[src/rtl/kmeans_apb_regfile_pkg.sv]
// Shared constants and types for the Kmeans APB register front-end:
// address map, CTRL/STATUS bit positions, and the bus controller states.
package kmeans_pkg;

    localparam int unsigned CENT_BASE   = 32'h000;
    localparam int unsigned CTRL_ADDR   = 32'h008;
    localparam int unsigned STATUS_ADDR = 32'h009;
    localparam int unsigned RAM_BASE    = 32'h010;

    localparam int unsigned CTRL_START   = 0;
    localparam int unsigned CTRL_IRQ_CLR = 1;
    localparam int unsigned CTRL_IRQ_EN  = 2;
    localparam int unsigned CTRL_CNT_LSB = 3;

    localparam int unsigned STAT_BUSY    = 0;
    localparam int unsigned STAT_PENDING = 1;
    localparam int unsigned STAT_IRQ_EN  = 2;

    typedef enum logic [1:0] {IDLE, SETUP, ACCESS, STALL} apb_state_t;

    typedef enum logic [2:0] {REG_CENT, REG_CTRL, REG_STATUS, REG_RSVD, REG_RAM} region_t;

    // The centroid window ends where CTRL begins; everything from ram_lo up is point RAM.
    function automatic region_t region_of(input int unsigned a, input int unsigned ram_lo);
        if (a < CTRL_ADDR)    return REG_CENT;
        if (a == CTRL_ADDR)   return REG_CTRL;
        if (a == STATUS_ADDR) return REG_STATUS;
        if (a >= ram_lo)      return REG_RAM;
        return REG_RSVD;
    endfunction

endpackage

[src/rtl/kmeans_apb_regfile_if.sv]
// Host-side APB signal bundle for the Kmeans register file, including the
// level interrupt that travels with the bus.
interface kmeans_apb_regfile_if #(
    parameter int addrWidth = 9,
    parameter int dataWidth = 91
);
    logic                 psel;
    logic                 penable;
    logic                 pwrite;
    logic [addrWidth-1:0] paddr;
    logic [dataWidth-1:0] pwdata;
    logic [dataWidth-1:0] prdata;
    logic                 pready;
    logic                 interupt;

    modport master (output psel, penable, pwrite, paddr, pwdata,
                    input  prdata, pready, interupt);
    modport slave  (input  psel, penable, pwrite, paddr, pwdata,
                    output prdata, pready, interupt);
endinterface

[src/rtl/kmeans_apb_regfile_fsm.sv]
// APB transfer controller: recognises the setup phase, drives a registered
// pready (zero wait states unless stalled) and flags the completion cycle.
module kmeans_apb_fsm
    import kmeans_pkg::*;
(
    input  logic clk,
    input  logic rst_n,
    input  logic psel,
    input  logic penable,
    input  logic stallable,   // decoded transfer is a CENT/RAM write
    input  logic wait_req,    // engine is still busy after this edge
    output logic pready,
    output logic setup_stb,   // setup phase seen: capture decode now
    output logic done_stb     // transfer completes on this edge
);

    apb_state_t state;

    assign setup_stb = (state == IDLE) && psel && !penable;
    assign done_stb  = pready && psel && penable;

    // NOTE: state and pready use non-blocking assignments so every flop samples pre-edge values.
    always_ff @(posedge clk or negedge rst_n) begin
        if (!rst_n) begin
            state  <= IDLE;
            pready <= 1'b0;
        end else begin
            case (state)
                IDLE: begin
                    if (psel && !penable) begin
                        if (stallable && wait_req) begin
                            state  <= STALL;
                            pready <= 1'b0;
                        end else begin
                            state  <= ACCESS;
                            pready <= 1'b1;
                        end
                    end
                end
                ACCESS, STALL: begin
                    if (!psel || done_stb) begin
                        state  <= IDLE;
                        pready <= 1'b0;
                    end else if (state == STALL && !wait_req) begin
                        state  <= ACCESS;
                        pready <= 1'b1;
                    end
                end
                default: begin
                    state  <= IDLE;
                    pready <= 1'b0;
                end
            endcase
        end
    end

endmodule

[src/rtl/kmeans_apb_regfile.sv]
// APB register file for the Kmeans accelerator: centroid and control
// registers, point-RAM write forwarding, engine start/done handshake.
module kmeans_apb_regfile
    import kmeans_pkg::*;
#(
    parameter int addrWidth         = 9,
    parameter int dataWidth         = 91,
    parameter int centroid_num      = 8,
    parameter int log2_cent_num     = 3,
    parameter int log2_of_point_cnt = 9,
    parameter int ram_base          = RAM_BASE
)(
    input  logic                              clk,
    input  logic                              rst_n,
    kmeans_apb_regfile_if.slave               apb,
    output logic                              start,
    output logic [log2_of_point_cnt-1:0]      point_cnt,
    output logic [centroid_num*dataWidth-1:0] cent_flat,
    output logic                              ram_we,
    output logic [log2_of_point_cnt-1:0]      ram_addr,
    output logic [dataWidth-1:0]              ram_wdata,
    input  logic                              eng_done,
    input  logic                              eng_cent_we,
    input  logic [log2_cent_num-1:0]          eng_cent_idx,
    input  logic [dataWidth-1:0]              eng_cent_data
);

    logic [dataWidth-1:0] cent [centroid_num];
    logic busy, pending, irq_en;
    logic busy_d, pending_d, irq_en_d, start_d;

    region_t                      rgn_now, rgn_q;
    logic                         wr_q;
    logic [log2_cent_num-1:0]     idx_q;
    logic [log2_of_point_cnt-1:0] off_q;
    logic [dataWidth-1:0]         rd_now;
    logic setup_stb, done_stb, stallable, wait_req;
    logic cent_wr, ctrl_wr, ram_wr;

    assign rgn_now   = region_of(32'(apb.paddr), 32'(ram_base));
    assign stallable = apb.pwrite && (rgn_now == REG_CENT || rgn_now == REG_RAM);
    assign wait_req  = busy && !eng_done;

    kmeans_apb_fsm u_fsm (
        .clk       (clk),
        .rst_n     (rst_n),
        .psel      (apb.psel),
        .penable   (apb.penable),
        .stallable (stallable),
        .wait_req  (wait_req),
        .pready    (apb.pready),
        .setup_stb (setup_stb),
        .done_stb  (done_stb)
    );

    assign cent_wr = done_stb && wr_q && rgn_q == REG_CENT;
    assign ctrl_wr = done_stb && wr_q && rgn_q == REG_CTRL;
    assign ram_wr  = done_stb && wr_q && rgn_q == REG_RAM;

    for (genvar g = 0; g < centroid_num; g++) begin : g_flat
        assign cent_flat[g*dataWidth +: dataWidth] = cent[g];
    end

    // NOTE: every always_comb output gets a default first so no path leaves a latch behind.
    always_comb begin
        rd_now = '0;
        case (rgn_now)
            REG_CENT:   rd_now = cent[apb.paddr[log2_cent_num-1:0]];
            REG_CTRL: begin
                rd_now[CTRL_IRQ_EN]                        = irq_en;
                rd_now[CTRL_CNT_LSB +: log2_of_point_cnt] = point_cnt;
            end
            REG_STATUS: begin
                rd_now[STAT_BUSY]    = busy;
                rd_now[STAT_PENDING] = pending;
                rd_now[STAT_IRQ_EN]  = irq_en;
            end
            default: ;
        endcase
    end

    // Engine done is applied last to pending so it beats a simultaneous IRQ_CLR.
    always_comb begin
        busy_d    = busy;
        pending_d = pending;
        irq_en_d  = irq_en;
        start_d   = 1'b0;
        if (eng_done) busy_d = 1'b0;
        if (ctrl_wr) begin
            irq_en_d = apb.pwdata[CTRL_IRQ_EN];
            if (apb.pwdata[CTRL_IRQ_CLR]) pending_d = 1'b0;
            if (apb.pwdata[CTRL_START] && !busy) begin
                start_d = 1'b1;
                busy_d  = 1'b1;
            end
        end
        if (eng_done) pending_d = 1'b1;
    end

    always_ff @(posedge clk or negedge rst_n) begin
        if (!rst_n) begin
            // NOTE: the centroid array is reset explicitly; it must read as zero after reset.
            for (int i = 0; i < centroid_num; i++) cent[i] <= '0;
            rgn_q        <= REG_RSVD;
            wr_q         <= 1'b0;
            idx_q        <= '0;
            off_q        <= '0;
            apb.prdata   <= '0;
            apb.interupt <= 1'b0;
            busy         <= 1'b0;
            pending      <= 1'b0;
            irq_en       <= 1'b0;
            start        <= 1'b0;
            point_cnt    <= '0;
            ram_we       <= 1'b0;
            ram_addr     <= '0;
            ram_wdata    <= '0;
        end else begin
            busy         <= busy_d;
            pending      <= pending_d;
            irq_en       <= irq_en_d;
            start        <= start_d;
            apb.interupt <= pending_d && irq_en_d;

            if (setup_stb) begin
                rgn_q      <= rgn_now;
                wr_q       <= apb.pwrite;
                idx_q      <= apb.paddr[log2_cent_num-1:0];
                off_q      <= log2_of_point_cnt'(apb.paddr - addrWidth'(ram_base));
                apb.prdata <= apb.pwrite ? '0 : rd_now;
            end

            if (ctrl_wr) point_cnt <= apb.pwdata[CTRL_CNT_LSB +: log2_of_point_cnt];

            ram_we <= ram_wr;
            if (ram_wr) begin
                ram_addr  <= off_q;
                ram_wdata <= apb.pwdata;
            end

            // Engine write-back is last so it wins over a same-edge host write.
            if (cent_wr)     cent[idx_q]        <= apb.pwdata;
            if (eng_cent_we) cent[eng_cent_idx] <= eng_cent_data;
        end
    end

endmodule

[src/flat_wrapper.sv]
// flat-port wrapper written by rule: the top's interface ports become plain ports
module kmeans_apb_regfile_flat import kmeans_pkg::*;
#(
    parameter int addrWidth         = 9,
    parameter int dataWidth         = 91,
    parameter int centroid_num      = 8,
    parameter int log2_cent_num     = 3,
    parameter int log2_of_point_cnt = 9,
    parameter int ram_base          = RAM_BASE
)
  (clk, rst_n, start, point_cnt, cent_flat, ram_we, ram_addr, ram_wdata, eng_done, eng_cent_we, eng_cent_idx, eng_cent_data, apb_psel, apb_penable, apb_pwrite, apb_paddr, apb_pwdata, apb_prdata, apb_pready, apb_interupt);
  kmeans_apb_regfile_if #(.addrWidth(addrWidth), .dataWidth(dataWidth)) apb_i ();
  input  logic clk;
  input  logic rst_n;
  output logic start;
  output logic [log2_of_point_cnt-1:0] point_cnt;
  output logic [centroid_num*dataWidth-1:0] cent_flat;
  output logic ram_we;
  output logic [log2_of_point_cnt-1:0] ram_addr;
  output logic [dataWidth-1:0] ram_wdata;
  input  logic eng_done;
  input  logic eng_cent_we;
  input  logic [log2_cent_num-1:0] eng_cent_idx;
  input  logic [dataWidth-1:0] eng_cent_data;
  input wire logic [$bits(apb_i.psel)-1:0] apb_psel;
  input wire logic [$bits(apb_i.penable)-1:0] apb_penable;
  input wire logic [$bits(apb_i.pwrite)-1:0] apb_pwrite;
  input wire logic [$bits(apb_i.paddr)-1:0] apb_paddr;
  input wire logic [$bits(apb_i.pwdata)-1:0] apb_pwdata;
  output wire logic [$bits(apb_i.prdata)-1:0] apb_prdata;
  output wire logic [$bits(apb_i.pready)-1:0] apb_pready;
  output wire logic [$bits(apb_i.interupt)-1:0] apb_interupt;
  assign apb_i.psel = apb_psel;
  assign apb_i.penable = apb_penable;
  assign apb_i.pwrite = apb_pwrite;
  assign apb_i.paddr = apb_paddr;
  assign apb_i.pwdata = apb_pwdata;
  assign apb_prdata = apb_i.prdata;
  assign apb_pready = apb_i.pready;
  assign apb_interupt = apb_i.interupt;
  kmeans_apb_regfile #(.addrWidth(addrWidth), .dataWidth(dataWidth), .centroid_num(centroid_num), .log2_cent_num(log2_cent_num), .log2_of_point_cnt(log2_of_point_cnt), .ram_base(ram_base)) u_core (.clk(clk), .rst_n(rst_n), .apb(apb_i), .start(start), .point_cnt(point_cnt), .cent_flat(cent_flat), .ram_we(ram_we), .ram_addr(ram_addr), .ram_wdata(ram_wdata), .eng_done(eng_done), .eng_cent_we(eng_cent_we), .eng_cent_idx(eng_cent_idx), .eng_cent_data(eng_cent_data));
endmodule
[config.mk]
export PLATFORM = ihp-sg13g2
export DESIGN_NAME = kmeans_apb_regfile_flat
export DESIGN_NICKNAME = d
export VERILOG_FILES = /design/src/rtl/kmeans_apb_regfile_pkg.sv /design/src/rtl/kmeans_apb_regfile_if.sv /design/src/rtl/kmeans_apb_regfile_fsm.sv /design/src/rtl/kmeans_apb_regfile.sv /design/src/flat_wrapper.sv
export SDC_FILE = /design/constraint.sdc
export NUM_CORES = 2
export LEC_CHECK = 0
export ABC_AREA = 1
export BUFFER_PORTS_ARGS = -buffer_cell sg13g2_buf_2
export CAP_MARGIN = 20
export CORE_MARGIN = 20
export CORE_UTILIZATION = 29
export CTS_BUF_LIST = sg13g2_buf_8
export DETAILED_ROUTE_END_ITERATION = 10
export PLACE_DENSITY = 0.48
export SKIP_LAST_GASP = 1
export SYNTH_ARGS = -nofsm -noshare
export SYNTH_HDL_FRONTEND = slang
export SYNTH_SLANG_ARGS = --single-unit
[constraint.sdc]
create_clock -name clk -period 1.2 [get_ports clk]
set_input_delay 0.18 -clock clk [delete_from_list [all_inputs] [get_ports clk]]
set_output_delay 0.18 -clock clk [all_outputs]
set_load 0.01 [all_outputs]
==> out/results.tsv <==
metric	value	unit
status	complete, but fails checks	
failing checks	max-fanout violations, negative setup slack	
Max-cap violations	0	
clock root buffer	buf_8	
initial antenna violation count	3	
Die Wd	620.2	um
max-fanout violation count	1	
dpl ws	-0.8247	ns
Die ar.	384600	sq um
core box area	333200	sq um
RSZ-0062 raised after global routing	yes	
crit end category	register	
FP Rows	152	
cell area after synthesis	97620	sq um
Final Skew	0.02798	ns
Net Sw Frac	28.96	%
Combinational Power Share	25.9	%
Post-Layout Cell Count	8959	
Buffers on Ports	1132	
Seq pwr share	56.3	%
min Tclk post-route	1.555	ns
Worst-path clk slew	0.04	ns
Final Total Pwr	114.7	mW
Die Ht	620.2	um
multi-input logic area	41300	sq um
Hold WC Path Type	input port to register	
syn nets	6635	
Pleak	13470	nW
largest net degree at the start of global routing	17	
post-DP HPWL	325800	um
Metal2 Wirelength	191300	um
Starting Density	29.30	%
number of global-route vias before repair	55792	
Critical Path Fanout Max	8	
Crit-path slowest cell	nand4_1	
share of layout cells above drive strength 1	36.86	%
CP startpoint	u_core.u_fsm.pready$_DFFE_PN0P_	
YS warnings	1	
Unique masters post-synth	28	
Initial DRC Count	4034	
Max Transition Viols Final	0	
DRT antenna net count	0	
synthesized flop and latch total	950	
RD Place Congestion	0.6609	
Power Density	836.7	nW/um^2
Filler cells	20474	
Hold Path Origin	apb_penable	
number of buffer and inverter stages on the critical path	7	
max_slew headroom	84.43	%
Reg area	46540	sq um
Clock Latency Late Sink	0.52	ns
Fmax	643.1	MHz
synth cell count leaders	1263 x nand2_1, 950 x dfrbpq_1, 888 x nor2_1, 738 x a22oi_1, 560 x nand2_2	
Sw Pwr	33.23	mW
DR WL Metal3	194600	um
Metal4 wire len	16910	um
Cells after DPL	8439	
post-route cell area	137100	sq um
fin nets	9140	
Worst Tran Pin Value	0.3905	ns
clock share of power	17.8	%
most used flip-flop cell after synthesis	dfrbpq_1	
post-layout util	41.16	%
Seq/Total Area, Yosys	47.69	%
CTS tree	done	
Yosys top cell by area	dfrbpq_1	
Max IR drop VDD	31400	uV
final hold vios	0	
DRT Pass-1 Iters	5	
hold slack final	0.1403	ns
Tapcells	0	
crit start category	register	
Synth-to-Final Area Change	40.48	%
Required @ worst endpoint	1.58	ns
Cells after Synth	6434	
Vias/cell	6.355	
Period Utilization, post-route	129.6	%
worst setup margin	-0.3549	ns
crit path DAT	1.94	ns
Tot GR Track Use	12.97	%
synthesized area per cell	15.17	sq um
largest cells by area after synthesis	dfrbpq_1 48%, nand2_1 9.4%, a22oi_1 8.2%	
Placed Area	120000	sq um
Vias	56937	
path type of the worst setup path	register to register	
family with the most delay on the worst path	buffers and inverters	
Crit Reg-Reg Startpoint	u_core.u_fsm.pready$_DFFE_PN0P_	
routed len/inst	45.03	um
count leader, synth	nand2_1	
Ports	1133	
Detailed Route WL	403400	um
CTS H-tree depth	5	
first-pass GRT wire length	544800	um
CP Cell Sequence	nand3_1, buf_4, nor2_2, nand4_1, buf_8, nor2_2, buf_8, nor2_2, buf_16, buf_4, buf_16, buf_16, nand2_2, nand2_2	
CTS Buf Count	170	
final-report setup violation count	910	
clock sinks	950	
Setup TNS	-191.91	ns
DRC viols	0	
max incr delay on CP	0.19	ns
Max Root-Sink Buffers	4	
share of Yosys cell area claimed by the top area cell type	47.69	%
P_int	81.49	mW
GRT overflow	0	
==> registers in the layout, summed over array words and instances (netlist names) <==
name	cells
u_core.u_fsm.pready	1
u_core.start	1
u_core.wr_q	1
u_core.off_q	9
u_core.ram_we	1
u_core.apb.interupt	1
u_core.ram_wdata	91
u_core.rgn_q	3
u_core.apb.prdata	91
u_core.ram_addr	9
u_core.busy	1
u_core.pending	1
u_core.u_fsm.state	2
u_core.cent_flat	728
u_core.point_cnt	9
u_core.irq_en	1
==> timing repair <==
item | 4_1_cts | 5_1_grt
hold buffers | 192 | 0
endpoints found under the setup margin | 1302 | 1569
setup buffers | 110 | 69
pin swaps | 37 | 45
resized for setup | 574 | 365
hold endpoints to repair | 839 | 0
==> worst register-to-register path: stages (launching register included) <==
cell	delay [ns]
dfrbpq_2	0.18
nand3_1	0.07
buf_4	0.10
nor2_2	0.09
nand4_1	0.19
buf_8	0.14
nor2_2	0.08
buf_8	0.10
nor2_2	0.07
buf_16	0.10
buf_4	0.09
buf_16	0.07
buf_16	0.07
nand2_2	0.04
nand2_2	0.05
==> cells by family (layout without fill, tap and decap cells) <==
kind of cell | Yosys count | in the layout | share of synthesized area [%]
xor gates and xnor gates | 1 | 1 | 0.01487
and+or+nand+nor | 3196 | 3196 | 26.90
AOI/OAI and AO/OA | 1322 | 1322 | 14.00
other | 0 | 4 | 0
DFF | 950 | 950 | 47.69
buffers and inverters | 964 | 3485 | 11.38
muxes | 1 | 1 | 0.01859
==> power groups by stage <==
stage / Combinational, mW / Sequential, mW / Clock (mW)
floorplan: 10.3 / 62.6 / 0
global placement: 27.1 / 64.7 / 0
detailed placement: 27.3 / 64.6 / 0
CTS: 28.9 / 64.4 / 20.3
global route: 32.0 / 65.3 / 21.6
finish: 29.7 / 64.6 / 20.4
==> path summary, 6_finish.rpt <==
check,endpoint,slack [ns],cells after the start
worst max-delay path,u_core.cent_flat[623]$_DFF_PN0_,-0.35,14
worst min-delay path,u_core.u_fsm.state[1]$_DFFE_PN0P_,0.14,7
worst max register to register,u_core.cent_flat[623]$_DFF_PN0_,-0.35,14
worst min register to register,u_core.ram_wdata[4]$_DFFE_PN0P_,0.29,2
max in group asynchronous,u_core.cent_flat[308]$_DFF_PN0_,0.06,7
min in group asynchronous,u_core.cent_flat[180]$_DFF_PN0_,0.41,3
==> cell type report <==
type	count	area share, %
clock buffer	177	3.044
timing repair buffer	2953	31.46
inverter	344	1.367
clock inverter	11	0.05292
antenna	4	0.01588
multi-input combinational	4520	30.12
sequential	950	33.94
==> metal layers <==
metal   vias to the layer above  part of all wire (%)  GRT usage [%]
Metal3                     2053                    48          22.80
Metal5                        -                  0.16        0.01998
Metal2                    27782                    47          29.13
Metal1                    27045                     -              -
Metal4                       57                   4.2         0.4510
==> placed cells by master, fill, tap and decap left out, drive strengths merged, types with 65 or more instances in the layout <==
cell type and count:
inv 355, nor2b 171, dfrbpq 950, a21o 84
a21oi 159, nand2 1823, a22oi 738, nor3 137
dlygate4sd3 192, nand3 65, nor2 907, o21ai 332
buf 2938
No activity file was read; power rests on OpenSTA's default activity.
